`src/rtl/rvfpm_pkg.sv`:
```
// Shared definitions for the rvfpm issue stage: OP-FP encodings, tracker entry
// layout and the register-class decoder.
package rvfpm_pkg;

  localparam logic [6:0] OP_FP = 7'b1010011;

  // funct7 encodings of the RV32F OP-FP operations
  localparam logic [6:0] F7_FADD     = 7'b0000000;
  localparam logic [6:0] F7_FSUB     = 7'b0000100;
  localparam logic [6:0] F7_FMUL     = 7'b0001000;
  localparam logic [6:0] F7_FDIV     = 7'b0001100;
  localparam logic [6:0] F7_FSGNJ    = 7'b0010000;
  localparam logic [6:0] F7_FMINMAX  = 7'b0010100;
  localparam logic [6:0] F7_FCMP     = 7'b1010000;
  localparam logic [6:0] F7_FMV_XW   = 7'b1110000;  // also FCLASS.S
  localparam logic [6:0] F7_FCVT_WS  = 7'b1100000;
  localparam logic [6:0] F7_FCVT_SW  = 7'b1101000;
  localparam logic [6:0] F7_FMV_WX   = 7'b1111000;

  // Widest tag a tracker entry can hold; narrower tags are zero-extended.
  localparam int unsigned TAG_W_MAX = 32;

  typedef struct packed {
    logic                 valid;
    logic                 wr_fp;
    logic [4:0]           rd;
    logic [TAG_W_MAX-1:0] id;
  } tracker_entry_t;

  typedef struct packed {
    logic rs1_fp;
    logic rs2_fp;
    logic rd_fp;
    logic legal;
  } decode_t;

  // Classify which register fields of an instruction touch the FP file.
  function automatic decode_t decode_regs(input logic [31:0] instr);
    decode_t    d;
    logic [6:0] f7;
    d  = '0;
    f7 = instr[31:25];
    if (instr[6:0] == OP_FP) begin
      d.legal  = 1'b1;
      d.rs1_fp = !(f7 inside {F7_FMV_WX, F7_FCVT_SW});
      d.rs2_fp = f7 inside {F7_FADD, F7_FSUB, F7_FMUL, F7_FDIV, F7_FSGNJ, F7_FMINMAX, F7_FCMP};
      d.rd_fp  = !(f7 inside {F7_FMV_XW, F7_FCMP, F7_FCVT_WS});
    end
    return d;
  endfunction

endpackage

```
`src/rtl/rvfpm_issue_tracker.sv`:
```
// Shadow of the FPU pipeline: a shift register of issued tags plus the
// per-register pending-write mask and in-flight counter derived from it.
module rvfpm_issue_tracker
  import rvfpm_pkg::*;
#(
  parameter int unsigned NUM_REGS        = 32,
  parameter int unsigned PIPELINE_STAGES = 4,
  parameter int unsigned ID_W            = 8
) (
  input  logic                                   ck,
  input  logic                                   rst,
  input  logic                                   i_flush,
  input  logic                                   i_set_valid,
  input  logic [4:0]                             i_set_rd,
  input  logic                                   i_load_valid,
  input  logic                                   i_load_wr_fp,
  input  logic [4:0]                             i_load_rd,
  input  logic [ID_W-1:0]                        i_load_id,
  output logic                                   o_wb_valid,
  output logic                                   o_wb_fp,
  output logic [4:0]                             o_wb_rd,
  output logic [ID_W-1:0]                        o_wb_id,
  output logic [NUM_REGS-1:0]                    o_busy,
  output logic [NUM_REGS-1:0]                    o_retire_mask,
  output logic [$clog2(PIPELINE_STAGES+2)-1:0]   o_inflight
);

  localparam int unsigned CntW = $clog2(PIPELINE_STAGES + 2);

  tracker_entry_t      r_pipe [PIPELINE_STAGES];
  tracker_entry_t      w_tail;
  logic [NUM_REGS-1:0] r_busy;
  logic [NUM_REGS-1:0] w_set_mask;
  logic [NUM_REGS-1:0] w_retire_mask;
  logic [CntW-1:0]     r_inflight;
  logic [CntW-1:0]     w_inflight_d;
  logic                w_unused_tag;

  assign w_tail = r_pipe[PIPELINE_STAGES-1];

  // Masks of registers becoming pending / being released this cycle
  always_comb begin
    w_set_mask    = '0;
    w_retire_mask = '0;
    if (i_set_valid) w_set_mask = NUM_REGS'(1) << i_set_rd;
    if (w_tail.valid && w_tail.wr_fp) w_retire_mask = NUM_REGS'(1) << w_tail.rd;
  end

  // In-flight count: entry entering the shadow pipe vs entry leaving it
  always_comb begin
    w_inflight_d = r_inflight;
    if (i_load_valid && !w_tail.valid) begin
      w_inflight_d = r_inflight + CntW'(1);
    end else if (!i_load_valid && w_tail.valid) begin
      w_inflight_d = r_inflight - CntW'(1);
    end
  end

  // Shadow pipe, busy mask and counter; flush kills everything like reset
  always_ff @(posedge ck) begin
    if (rst || i_flush) begin
      for (int i = 0; i < PIPELINE_STAGES; i++) r_pipe[i] <= '0;
      r_busy     <= '0;
      r_inflight <= '0;
    end else begin
      if (i_load_valid) begin
        r_pipe[0] <= '{valid: 1'b1, wr_fp: i_load_wr_fp, rd: i_load_rd,
                       id: TAG_W_MAX'(i_load_id)};
      end else begin
        r_pipe[0] <= '0;
      end
      for (int i = 1; i < PIPELINE_STAGES; i++) r_pipe[i] <= r_pipe[i-1];
      // A register set and retired on the same edge stays busy.
      r_busy     <= (r_busy & ~w_retire_mask) | w_set_mask;
      r_inflight <= w_inflight_d;
    end
  end

  assign o_wb_valid    = w_tail.valid;
  assign o_wb_fp       = w_tail.wr_fp;
  assign o_wb_rd       = w_tail.rd;
  assign o_wb_id       = w_tail.id[ID_W-1:0];
  assign o_busy        = r_busy;
  assign o_retire_mask = w_retire_mask;
  assign o_inflight    = r_inflight;

  // Tag bits above ID_W are always zero.
  assign w_unused_tag = ^w_tail.id;

endmodule

```
`src/rtl/rvfpm_issue_stage.sv`:
```
// Issue stage in front of the rvfpm pipeline: decodes OP-FP register usage,
// stalls on pending FP registers and drives the registered issue interface.
module rvfpm_issue_stage
  import rvfpm_pkg::*;
#(
  parameter int unsigned NUM_REGS        = 32,
  parameter int unsigned PIPELINE_STAGES = 4,
  parameter int unsigned ID_W            = 8
) (
  input  logic                                 ck,
  input  logic                                 rst,
  input  logic                                 in_valid,
  output logic                                 in_ready,
  input  logic [31:0]                          in_instr,
  input  logic [ID_W-1:0]                      in_id,
  input  logic                                 flush,
  output logic [31:0]                          instruction,
  output logic                                 enable,
  output logic [ID_W-1:0]                      issue_id,
  output logic                                 illegal,
  output logic                                 wb_valid,
  output logic                                 wb_fp,
  output logic [4:0]                           wb_rd,
  output logic [ID_W-1:0]                      wb_id,
  output logic [NUM_REGS-1:0]                  busy,
  output logic [$clog2(PIPELINE_STAGES+2)-1:0] inflight
);

  decode_t             w_dec;
  logic [NUM_REGS-1:0] w_need;
  logic [NUM_REGS-1:0] w_retire_mask;
  logic                w_hazard;
  logic                w_xfer;

  logic [31:0]         r_instruction;
  logic                r_enable;
  logic [ID_W-1:0]     r_issue_id;
  logic                r_illegal;
  logic                r_wr_fp;
  logic [4:0]          r_rd;

  assign w_dec = decode_regs(in_instr);

  // Registers this instruction needs free; a register retiring now counts as free
  always_comb begin
    w_need = '0;
    if (w_dec.rs1_fp) w_need = w_need | (NUM_REGS'(1) << in_instr[19:15]);
    if (w_dec.rs2_fp) w_need = w_need | (NUM_REGS'(1) << in_instr[24:20]);
    if (w_dec.rd_fp)  w_need = w_need | (NUM_REGS'(1) << in_instr[11:7]);
    w_hazard = |(w_need & busy & ~w_retire_mask);
  end

  assign in_ready = !rst && !flush && !w_hazard;
  assign w_xfer   = in_valid && in_ready;

  // Issue registers: strobe for one cycle, word and tag hold between issues
  always_ff @(posedge ck) begin
    if (rst) begin
      r_instruction <= '0;
      r_enable      <= 1'b0;
      r_issue_id    <= '0;
      r_illegal     <= 1'b0;
      r_wr_fp       <= 1'b0;
      r_rd          <= '0;
    end else begin
      r_enable  <= w_xfer && w_dec.legal;
      r_illegal <= w_xfer && !w_dec.legal;
      if (w_xfer && w_dec.legal) begin
        r_instruction <= in_instr;
        r_issue_id    <= in_id;
        r_wr_fp       <= w_dec.rd_fp;
        r_rd          <= in_instr[11:7];
      end
    end
  end

  rvfpm_issue_tracker #(
    .NUM_REGS        (NUM_REGS),
    .PIPELINE_STAGES (PIPELINE_STAGES),
    .ID_W            (ID_W)
  ) u_tracker (
    .ck            (ck),
    .rst           (rst),
    .i_flush       (flush),
    .i_set_valid   (w_xfer && w_dec.legal && w_dec.rd_fp),
    .i_set_rd      (in_instr[11:7]),
    .i_load_valid  (r_enable),
    .i_load_wr_fp  (r_wr_fp),
    .i_load_rd     (r_rd),
    .i_load_id     (r_issue_id),
    .o_wb_valid    (wb_valid),
    .o_wb_fp       (wb_fp),
    .o_wb_rd       (wb_rd),
    .o_wb_id       (wb_id),
    .o_busy        (busy),
    .o_retire_mask (w_retire_mask),
    .o_inflight    (inflight)
  );

  assign instruction = r_instruction;
  assign enable      = r_enable;
  assign issue_id    = r_issue_id;
  assign illegal     = r_illegal;

endmodule

```
`config.mk`:
```
export PLATFORM = asap7
export DESIGN_NAME = rvfpm_issue_stage
export DESIGN_NICKNAME = d
export VERILOG_FILES = /design/src/rtl/rvfpm_pkg.sv /design/src/rtl/rvfpm_issue_tracker.sv /design/src/rtl/rvfpm_issue_stage.sv
export SDC_FILE = /design/constraint.sdc
export NUM_CORES = 1
export LEC_CHECK = 0
export BUFFER_PORTS_ARGS = -buffer_cell BUFx2_ASAP7_75t_R
export CAP_MARGIN = 20
export CORE_AREA = 2 2 15.4 15.6
export CORNER = WC
export CTS_BUF_LIST = BUFx16f_ASAP7_75t_R
export CTS_CLUSTER_SIZE = 20
export DETAILED_ROUTE_END_ITERATION = 10
export DIE_AREA = 0 0 17.4 17.6
export PLACE_DENSITY = 0.83
export SLEW_MARGIN = 20
export SYNTH_ARGS = -nofsm -noshare
export SYNTH_HDL_FRONTEND = slang
export SYNTH_SLANG_ARGS = --single-unit
```
`constraint.sdc`:
```
# times in ps, capacitances in fF
create_clock -name ck -period 1650 [get_ports ck]
set_input_delay 247.5 -clock ck [delete_from_list [all_inputs] [get_ports ck]]
set_output_delay 247.5 -clock ck [all_outputs]
set_load 0.5 [all_outputs]
```
==> flow_summary_export.csv, run 1 <==
group,metric,value,unit
synth,yosys.area.top_type,"DFFHQNx1",
sta,worst_pin_slew,235.8,ps
global_routing,grt_use_total,10.08,%
synth,netlist_area,102.9,um^2
setup_path,setup.worst_path.end_class,"output pin",
sta,achievable-frequency,931.1,MHz
sta,worst_case_hold_slack,66.97,ps
synth,syn_avg_cell_area,0.1232,um^2
outcome,run_status,"finished, final reports clean",
cts,cts_buffer_depth,2,
sta,layout_min_cycle_time,1074,ps
global_routing,grt_max_degree,41,
synth,synth_top_area_share,39.11,%
sta,grt_setup_unrepaired,"false",
setup_path,timing.rr.end,"issue_id[5]",
floorplanning,floorplan.die.height,17.60,um
cells_and_area,syn_to_final_growth,15.80,%
synth,yosys.area_share.adder,0,%
setup_path,cp_data_arrival_time,827,ps
setup_path,critical_path.max_fanout,12,
floorplanning,core-area,176.5,um^2
setup_path,kind_of_start_point_of_the_critical_path,"input pin",
setup_path,slowest_cp_cell,"OR5x1",
cells_and_area,layout.nets,985,
drt,drt_pre_antenna_iters,4,
setup_path,timing.critical_path.to,"in_ready",
drt,drt_iter0_drc,371,
setup_path,critical_path_class,"in -> out",
floorplanning,io_pins,137,
synth,synth.cells.most_frequent,"DFFHQNx1, INVx1, NOR2x1",
drt,routed_wirelength,2567,um
sta,timing.final.hold_violations,0,
setup_path,timing.reg2reg.worst_path_depth,12,
drt,drcViolationCount,0,
cells_and_area,diodes,0,
place,place.gp.congestion,0.6962,
sta,worst_slew_margin_rel,26.30,%
hold_path,hp-class,"reg -> reg",
synth,syn_inst,835,
place,post-dp-hpwl,1959,um
cells_and_area,layout-drive-gt1-share,26.10,%
synth,synthesis.yosys.warnings,1,
setup_path,slowest_delay,126,ps
cts,tritoncts,"built",
cts,postCtsSetupBuffers,0,
cts,cts.sink_count,138,
drt,post_drt_wl_per_cell,2.440,um
sta,final.setup_skew,7.838,ps
synth,synth_comb_area_leader,"simple AND/OR/NAND/NOR gates",
synth,synth_most_common_cell,"DFFHQNx1",
global_routing,grt.overflow.total,0,
power_and_ir_drop,power_density,1601,nW/um^2
global_routing,first_global_vias,7359,
cts,htree_num_levels,4,
drt,vias,8029,
synth,synth-compound-area-share,19.73,%
power_and_ir_drop,power_leakage,1532,nW
place,port_buffers,136,
floorplanning,rows,49,
synth,ys_ff_latch,138,
global_routing,grt_first_pass_wirelength,3908,um
power_and_ir_drop,ir_worst_vdd,779.0,uV
synth,synthArstFlopShare,0,%
cts,cts_inserted_buffers,17,
setup_path,buffers_and_inverters_on_the_worst_path,2,
setup_path,timing.critical_path.max_delay_family,"simple AND/OR/NAND/NOR gates",
cts,clk_transition_reported_paths,16,ps
cts,root_buffer,"BUFx16f",
synth,synth_xor_xnor_area_share,0.6235,%
run,max_cap_violations,0,
setup_path,crit_start,"in_instr[25]",
setup_path,path_cells,"BUFx2, OR2x2, OR5x1, AND5x1, AO32x1, OAI21x1, AND4x1, AND4x1, AND2x4, AND3x1, BUFx2",
drt,via_per_inst,7.632,
cts,worst_skew_pair.late_latency,83,ps
sta,tns,0,ps
sta,final.period_utilization,65.09,%
sta,slew_viol_final,0,
setup_path,cp_data_required_time,1403,ps
setup_path,worstSetupPathDepth,11,
synth,synth_seq_area_share,39.11,%
synth,post_synthesis_simple_gate_area_fraction,30.83,%
setup_path,worstReg2RegStart,"u_tracker.r_pipe[3][34]",
sta,setup_viol,0,
synth,ys.flop_type,"DFFHQNx1",
synth,synth.lib_cells_used.distinct,42,
cts,post_cts_hold_buffer_count,0,
cts,post_cts_resize_count,0,
floorplanning,die_area,306.2,um^2
setup_path,reg2reg_slack,774,ps
floorplanning,die_w,17.40,um
synth,synth.area.top_cells,"DFFHQNx1, NOR2x1, AO21x1, INVx1, AND3x1",
synth,synth_nets,879,
drt,drt.antenna.violating_nets,0,
floorplanning,start_util,58.31,%
-- cells in the final DEF (no fill, tap or decap), types with 3 or more instances in the layout --
| cell | synthesis | final |
|---|---|---|
| AND2x2 | 29 | 29 |
| AND3x1 | 61 | 61 |
| AND4x1 | 29 | 29 |
| AND5x1 | 15 | 15 |
| AO211x2 | 3 | 3 |
| AO21x1 | 65 | 65 |
| AO21x2 | 5 | 5 |
| AO221x1 | 5 | 5 |
| AO22x1 | 23 | 23 |
| AO32x1 | 12 | 12 |
| AOI21x1 | 25 | 25 |
| AOI22x1 | 7 | 7 |
| BUFx16f | 0 | 19 |
| BUFx2 | 47 | 139 |
| DFFHQNx1 | 138 | 138 |
| INVx1 | 126 | 125 |
| INVx2 | 4 | 10 |
| INVx5 | 0 | 4 |
| NAND2x1 | 22 | 22 |
| NAND3x1 | 5 | 5 |
| NOR2x1 | 114 | 114 |
| OA21x2 | 7 | 7 |
| OA33x2 | 4 | 4 |
| OAI21x1 | 9 | 9 |
| OR2x2 | 7 | 7 |
| OR3x1 | 14 | 14 |
| OR4x1 | 20 | 20 |
| OR5x1 | 11 | 11 |
| XNOR2x2 | 4 | 4 |
-- final cells by class --
class                   count  area, um^2
fillers                   899       57.31
inverters                 130       5.759
multi-input cells         514       52.66
repair buffers            140       10.22
clock inverters            13       1.312
clock buffers              19       6.094
well taps                  98       2.858
flip-flops and latches    138       40.24
-- power breakdown --
group	internal, mW	switching (mW)
sequential	0.0787	0.0000208
clock	0.0643	0.0367
combinational	0.00264	0.00683
-- logic make-up after synthesis --
logic type / count (synthesis)
compound gates: 176
xor+xnor: 4
buf+inv: 183
flops: 138
simple gates: 334
-- how the worst min path moves through the flow --
stage                                  startpoint                       to  slack [ps]  cells after the start
after detailed placement   u_tracker.r_pipe[2][5]   u_tracker.r_pipe[3][5]          72                      1
after global placement     u_tracker.r_pipe[2][1]   u_tracker.r_pipe[3][1]          72                      1
after CTS                 u_tracker.r_pipe[0][33]  u_tracker.r_pipe[1][33]          67                      1
after global routing       u_tracker.r_pipe[2][3]   u_tracker.r_pipe[3][3]          67                      1
final                     u_tracker.r_pipe[2][36]  u_tracker.r_pipe[3][36]          67                      1
after floorplan            u_tracker.r_pipe[0][0]   u_tracker.r_pipe[1][0]          72                      1
-- layer usage --
layer | track usage [%] | vias to the layer above | wire length [um]
M2 | 22.28 | 3970 | 870
M7 | 0.2073 | - | 5
M3 | 17.78 | 803 | 1074
M6 | 0.08022 | 4 | 10
M1 | - | 3087 | -
M4 | 5.996 | 150 | 488
M5 | 3.414 | 15 | 118
-- through the flow --
| step | cell area, um^2 | cells | setup WS [ps] | utilization (%) | total power [mW] |
|---|---|---|---|---|---|
| final | 119.1 | 1052 | 576.0 | 67.52 | 0.1908 |
| after global routing | 119.1 | 1052 | 567.4 | 67.52 | 0.1946 |
| after CTS | 119.1 | 1052 | 586.6 | 67.52 | 0.1911 |
| after detailed placement | 111.7 | 1020 | 569.1 | 63.32 | 0.09141 |
| after global placement | 111.7 | 1020 | 574.1 | 63.32 | 0.09139 |
| after floorplan | 102.9 | 835 | 716.9 | - | 0.08886 |
-- flip-flops by register name (all words and copies together), names as in the netlist --
register,flops
issue_id,8
u_tracker.r_pipe,60
u_tracker.o_inflight,3
u_tracker.o_busy,32
illegal,1
enable,1
instruction,32
r_wr_fp,1
No activity file was read; power rests on OpenSTA's default activity.
==> run 2, diff against run 1 <==
ABC_AREA = 1   (was default)
CORE_AREA = 2 2 18 18.2   (was 2 2 15.4 15.6)
DIE_AREA = 0 0 20 20.2   (was 0 0 17.4 17.6)
PLACE_DENSITY = 0.79   (was 0.83)
clock period = 875 ps   (was 1650 ps; I/O delays follow)
==> flow_summary_export.csv, run 2 <==
group,metric,value,unit
outcome,run_status,"finished, final reports clean",
drt,routed_wirelength,3001,um
hold_path,hp-class,"reg -> reg",
drt,drcViolationCount,0,
synth,yosys.area.top_type,"DFFHQNx1",
sta,worst_pin_slew,239.0,ps
setup_path,timing.critical_path.max_delay_family,"simple AND/OR/NAND/NOR gates",
cts,worst_skew_pair.late_latency,87,ps
synth,synth.area.top_cells,"DFFHQNx1, NAND3x1, AOI21x1, NOR2x1, NAND3x2",
cts,cts.sink_count,138,
setup_path,critical_path_class,"in -> out",
synth,syn_avg_cell_area,0.1279,um^2
global_routing,grt_use_total,8.810,%
cells_and_area,layout.nets,1210,
floorplanning,die_area,404.0,um^2
floorplanning,die_w,20,um
place,dpl-instance-area,143.4,um^2
cells_and_area,post_route_design_area,152.4,um^2
setup_path,cp_data_arrival_time,645,ps
sta,layout_min_cycle_time,776.3,ps
sta,timing.final.hold_violations,0,
global_routing,first_global_vias,8181,
synth,synth.lib_cells_used.distinct,36,
cells_and_area,diodes,0,
floorplanning,io_pins,137,
place,place.gp.congestion,0.5891,
setup_path,critical_path.max_fanout,15,
cts,htree_num_levels,4,
setup_path,kind_of_start_point_of_the_critical_path,"input pin",
global_routing,grt_max_degree,62,
floorplanning,start_util,53.68,%
setup_path,reg2reg_slack,141,ps
cells_and_area,max_flop_register,"u_tracker.r_pipe",
cts,post_cts_resize_count,0,
cts,root_buffer,"BUFx16f",
cts,tritoncts,"built",
setup_path,cp_data_required_time,744,ps
drt,drt_pre_antenna_iters,3,
place,post-dp-hpwl,2365,um
cts,cts_buffer_depth,2,
sta,achievable-frequency,1288,MHz
setup_path,path_cells,"BUFx2, AND2x2, NAND2x2, NOR2x2, NAND2x2, INVx1, AOI22x1, OAI21x1, NAND2x1, NAND2x1, NOR2x1, NAND3x2, NOR2x1, BUFx2",
cts,clk_transition_reported_paths,18,ps
hold_path,worst_hold_path.endpoint,"u_tracker.r_pipe[3][35]",
floorplanning,core-area,253.8,um^2
cts,postCtsSetupBuffers,0,
setup_path,buffers_and_inverters_on_the_worst_path,3,
synth,synth_seq_area_share,29.54,%
cts,post_cts_hold_buffer_count,0,
synth,netlist_area,136.2,um^2
drt,post_drt_wl_per_cell,2.314,um
synth,synthArstFlopShare,0,%
global_routing,grt_first_pass_wirelength,4549,um
synth,ys.flop_type,"DFFHQNx1",
sta,tns,0,ps
floorplanning,floorplan.die.height,20.20,um
power_and_ir_drop,power_leakage,1754,nW
place,port_buffers,136,
cells_and_area,layout_commonest_cell,"INVx1",
power_and_ir_drop,ir_worst_vdd,1737,uV
setup_path,slowest_cp_cell,"NAND2x2",
setup_path,timing.reg2reg.worst_path_depth,15,
run,max_cap_violations,0,
sta,slew_viol_final,0,
cells_and_area,fin_util,60.04,%
drt,vias,9210,
cells_and_area,syn_to_final_growth,11.85,%
drt,drt_iter0_drc,156,
setup_path,setup.worst_path.end_class,"output pin",
synth,synthesis.yosys.warnings,1,
sta,final.period_utilization,88.72,%
drt,via_per_inst,7.101,
cts,cts_inserted_buffers,17,
synth,synth.cells.most_frequent,"INVx1, DFFHQNx1, NOR2x1",
drt,drt.antenna.violating_nets,0,
synth,syn_inst,1065,
sta,worst_slew_margin_rel,25.31,%
setup_path,worstReg2RegStart,"u_tracker.r_pipe[3][38]",
cells_and_area,largest_register_ff_count,60,
floorplanning,rows,59,
sta,final.setup_skew,11.50,ps
setup_path,timing.rr.end,"issue_id[1]",
cells_and_area,layout-drive-gt1-share,23.32,%
cells_and_area,layout_common_cells,"INVx1, BUFx2, DFFHQNx1",
hold_path,hold_path_startpoint,"u_tracker.r_pipe[2][35]",
synth,synth_nets,1109,
synth,synth_top_area_share,29.54,%
synth,synth_most_common_cell,"INVx1",
synth,ys_ff_latch,138,
power_and_ir_drop,power_density,2478,nW/um^2
global_routing,grt.overflow.total,0,
sta,grt_setup_unrepaired,"false",
cells_and_area,n_fill_cell,1264,
setup_path,slowest_delay,83,ps
hold_path,hold_path_depth,1,
sta,setup_viol,0,
run 2: final cells by class:
cell class                      instances  area [um^2]  area share (%)
Multi-Input combinational cell        663        79.02           51.87
Sequential cell                       138        40.24           26.41
Timing Repair Buffer                  163        12.45           8.172
Inverter                              183        8.223           5.397
Clock buffer                           18        5.774           3.789
Tap cell                              118        3.441           2.258
Clock inverter                         14        3.208           2.105
run 2: worst reg2reg max path, delay by kind of cell (launching register included):
| family | cells | stage delay (ps) |
|---|---|---|
| flops | 1 | 93 |
| simple gates | 9 | 318 |
| compound gates | 2 | 85 |
| buf+inv | 4 | 207 |
run 2: layer usage:
metal / global-route usage (%) / wire length, um
M3: 17.08 / 1401
M6: 0 / 0
M4: 3.612 / 382
M2: 20.09 / 1126
M5: 2.202 / 89
M7: 0 / 0
run 2: power breakdown:
group / leakage [nW] / switching (mW) / total (mW) / internal (mW)
clock network: 158 / 0.0802 / 0.201 / 0.120
logic: 1250 / 0.0208 / 0.0285 / 0.00642
registers: 345 / 0.0000246 / 0.148 / 0.148
run 2: worst max path at each step:
stage                     end         start  cells after the start  slack, ps
2_1_floorplan     issue_id[4]  in_instr[29]                     16        228
3_3_place_gp      issue_id[3]   in_instr[0]                     16         59
3_5_place_dp   instruction[8]   in_instr[0]                     16         50
4_1_cts              in_ready   in_instr[0]                     14         99
5_1_grt              in_ready   in_instr[0]                     14         76
6_report             in_ready   in_instr[0]                     14         99
run 2: logic make-up (layout without fill, tap and decap cells):
| group | Yosys count | in the layout | synth area share, % |
|---|---|---|---|
| xor+xnor | 1 | 1 | 0.1177 |
| buf+inv | 264 | 378 | 12.45 |
| flops | 138 | 138 | 29.54 |
| simple gates | 446 | 446 | 39.41 |
| compound gates | 216 | 216 | 18.48 |
run 2: per-stage QoR:
| stage | cells | power [mW] | setup slack, ps | hold slack (ps) |
|---|---|---|---|---|
| after floorplan | 1065 | 0.1778 | 227.8 | 71.41 |
| after CTS | 1297 | 0.3790 | 99.24 | 64.86 |
| after detailed placement | 1265 | 0.1811 | 49.55 | 72.01 |
| after global routing | 1297 | 0.3848 | 75.85 | 65.64 |
| after global placement | 1265 | 0.1809 | 58.83 | 71.66 |
| final | 1297 | 0.3776 | 98.66 | 65.12 |
==> run 3, diff against run 2 <==
--- a/config.mk
+++ b/config.mk
@@ -9,11 +9,11 @@
 export BUFFER_PORTS_ARGS = -buffer_cell BUFx2_ASAP7_75t_R
 export CAP_MARGIN = 20
-export CORE_AREA = 2 2 18 18.2
+export CORE_AREA = 2 2 21.9 22.1
 export CORNER = WC
 export CTS_BUF_LIST = BUFx16f_ASAP7_75t_R
 export CTS_CLUSTER_SIZE = 20
 export DETAILED_ROUTE_END_ITERATION = 10
-export DIE_AREA = 0 0 20 20.2
-export PLACE_DENSITY = 0.79
+export DIE_AREA = 0 0 23.9 24.1
+export PLACE_DENSITY = 0.56
 export SLEW_MARGIN = 20
 export SYNTH_ARGS = -nofsm -noshare
==> constraint.sdc (replaced) <==
# times in ps, capacitances in fF
create_clock -name ck -period 875 [get_ports ck]
set_input_delay 131.25 -clock ck [delete_from_list [all_inputs] [get_ports ck]]
set_output_delay 131.25 -clock ck [all_outputs]
set_load 1 [all_outputs]
==> flow_summary_export.csv, run 3 (synthesis gave the netlist of run 2 again) <==
group,metric,value,unit
outcome,run_status,"finished, final reports clean",
floorplanning,io_pins,137,
sta,achievable-frequency,1247,MHz
power_and_ir_drop,power_density,2435,nW/um^2
cells_and_area,n_fill_cell,1928,
floorplanning,floorplan.die.height,24.10,um
sta,setup_viol,0,
setup_path,critical_path.max_fanout,9,
cells_and_area,multiInputGateArea,79.02,um^2
cells_and_area,fin_util,39.59,%
run,max_cap_violations,0,
global_routing,grt_first_pass_wirelength,4941,um
sta,final.setup_skew,10.15,ps
setup_path,path_cells,"BUFx2, AND2x2, NAND2x2, NOR2x2, BUFx2, AND3x1, NAND3x1, AOI21x1, NOR2x1, NAND2x1, NOR2x1, NAND2x1, NOR2x1, BUFx2",
sta,layout_min_cycle_time,802.2,ps
sta,worst_slew_margin_rel,28.50,%
drt,drt.antenna.violating_nets,0,
sta,timing.final.hold_violations,0,
place,port_buffers,136,
drt,vias,9011,
sta,slew_viol_final,0,
setup_path,timing.reg2reg.worst_path_depth,16,
sta,grt_setup_unrepaired,"false",
setup_path,slowest_delay,85,ps
floorplanning,rows,73,
global_routing,grt.overflow.total,0,
cts,clk_transition_reported_paths,19,ps
drt,drt_pre_antenna_iters,4,
place,place.gp.congestion,0.5987,
power_and_ir_drop,power_leakage,1783,nW
cts,post_cts_resize_count,0,
drt,routed_wirelength,3345,um
sta,tns,0,ps
cells_and_area,largest_register_ff_count,60,
setup_path,reg2reg_slack,150,ps
cts,worst_skew_pair.late_latency,86,ps
cells_and_area,syn_to_final_growth,13.53,%
setup_path,critical_path_class,"in -> out",
cells_and_area,diodes,0,
cts,post_cts_hold_buffer_count,0,
cells_and_area,layout_common_cells,"INVx1, BUFx2, DFFHQNx1",
hold_path,worst_hold_path.endpoint,"u_tracker.r_pipe[3][35]",
global_routing,first_global_vias,8132,
floorplanning,die_area,576.0,um^2
hold_path,hold_path_startpoint,"u_tracker.r_pipe[2][35]",
drt,drt_iter0_drc,126,
setup_path,cp_data_required_time,744,ps
setup_path,slowest_cp_cell,"BUFx2",
setup_path,cp_data_arrival_time,671,ps
cells_and_area,layout-drive-gt1-share,23.71,%
cts,cts_inserted_buffers,17,
drt,via_per_inst,6.770,
global_routing,grt_max_degree,36,
cts,cts_buffer_depth,2,
floorplanning,core-area,390.6,um^2
setup_path,worstReg2RegStart,"u_tracker.r_pipe[3][38]",
global_routing,grt_use_total,6.996,%
sta,final.period_utilization,91.68,%
sta,worst_pin_slew,228.8,ps
cts,tritoncts,"built",
cells_and_area,layout_commonest_cell,"INVx1",
setup_path,setup.worst_path.end_class,"output pin",
drt,drcViolationCount,0,
cells_and_area,max_flop_register,"u_tracker.r_pipe",
cells_and_area,layout.nets,1216,
cts,htree_num_levels,4,
place,post-dp-hpwl,2767,um
setup_path,kind_of_start_point_of_the_critical_path,"input pin",
cells_and_area,area.sequential,40.24,um^2
power_and_ir_drop,ir_worst_vdd,1696,uV
cts,root_buffer,"BUFx16f",
floorplanning,start_util,34.87,%
hold_path,hold_path_depth,1,
setup_path,timing.rr.end,"u_tracker.o_busy[7]",
cts,cts.sink_count,138,
floorplanning,die_w,23.90,um
hold_path,hp-class,"reg -> reg",
cts,postCtsSetupBuffers,0,
drt,post_drt_wl_per_cell,2.513,um
run 3: cell types whose count changed in the layout (fill, tap and decap cells not counted):
cell,delta
CKINVDCx6p67,-1
CKINVDCx5p33,+2
BUFx6f,-2
INVx3,-1
BUFx16f,-1
BUFx2,+2
CKINVDCx8,+2
CKINVDCx9p33,+1
BUFx3,+3
INVx6,-2
BUFx5,+1
BUFx12f,+2
run 3: critical path: cells and delay by family:
| kind | cells | cell delay, ps |
|---|---|---|
| AOI/OAI and AO/OA | 1 | 36 |
| and+or+nand+nor | 10 | 349 |
| buffers and inverters | 3 | 145 |
run 3: per-layer routing:
metal / routed length, um / track usage [%]
M7: 0 / 0
M5: 125 / 2.135
M2: 1366 / 16.47
M3: 1545 / 13.03
M4: 308 / 2.663
M6: 0 / 0
run 3: power breakdown:
part	total, mW	internal, mW	switching [mW]
Sequential	0.148	0.148	0.0000250
Combinational	0.0288	0.00661	0.0209
Clock	0.199	0.116	0.0834
run 3: worst max path at each step:
stage | startpoint | to | depth (start not counted)
finish | in_instr[0] | in_ready | 14
global route | in_instr[0] | in_ready | 14
CTS | in_instr[0] | in_ready | 14
detailed placement | in_instr[0] | u_tracker.o_busy[28] | 17
global placement | in_instr[0] | instruction[22] | 17
floorplan | in_instr[29] | issue_id[4] | 16
run 3: cell type report:
cell class,instances,area share (%)
sequential,138,26.02
timing repair buffer,169,8.542
multi-input combinational,663,51.10
tap,146,2.753
inverter,183,5.317
clock inverter,15,2.743
clock buffer,17,3.526
run 3: through the flow:
step	cell area, um^2	total power [mW]	hold WS (ps)	cells	setup WS, ps
floorplan	136.2	0.1778	71.41	1065	227.8
global placement	144.4	0.1814	71.68	1297	57.48
detailed placement	144.4	0.1815	72.06	1297	51.49
CTS	154.1	0.3791	63.69	1329	75.33
global route	154.7	0.3858	66.09	1331	52.02
finish	154.7	0.3766	63.03	1331	72.79
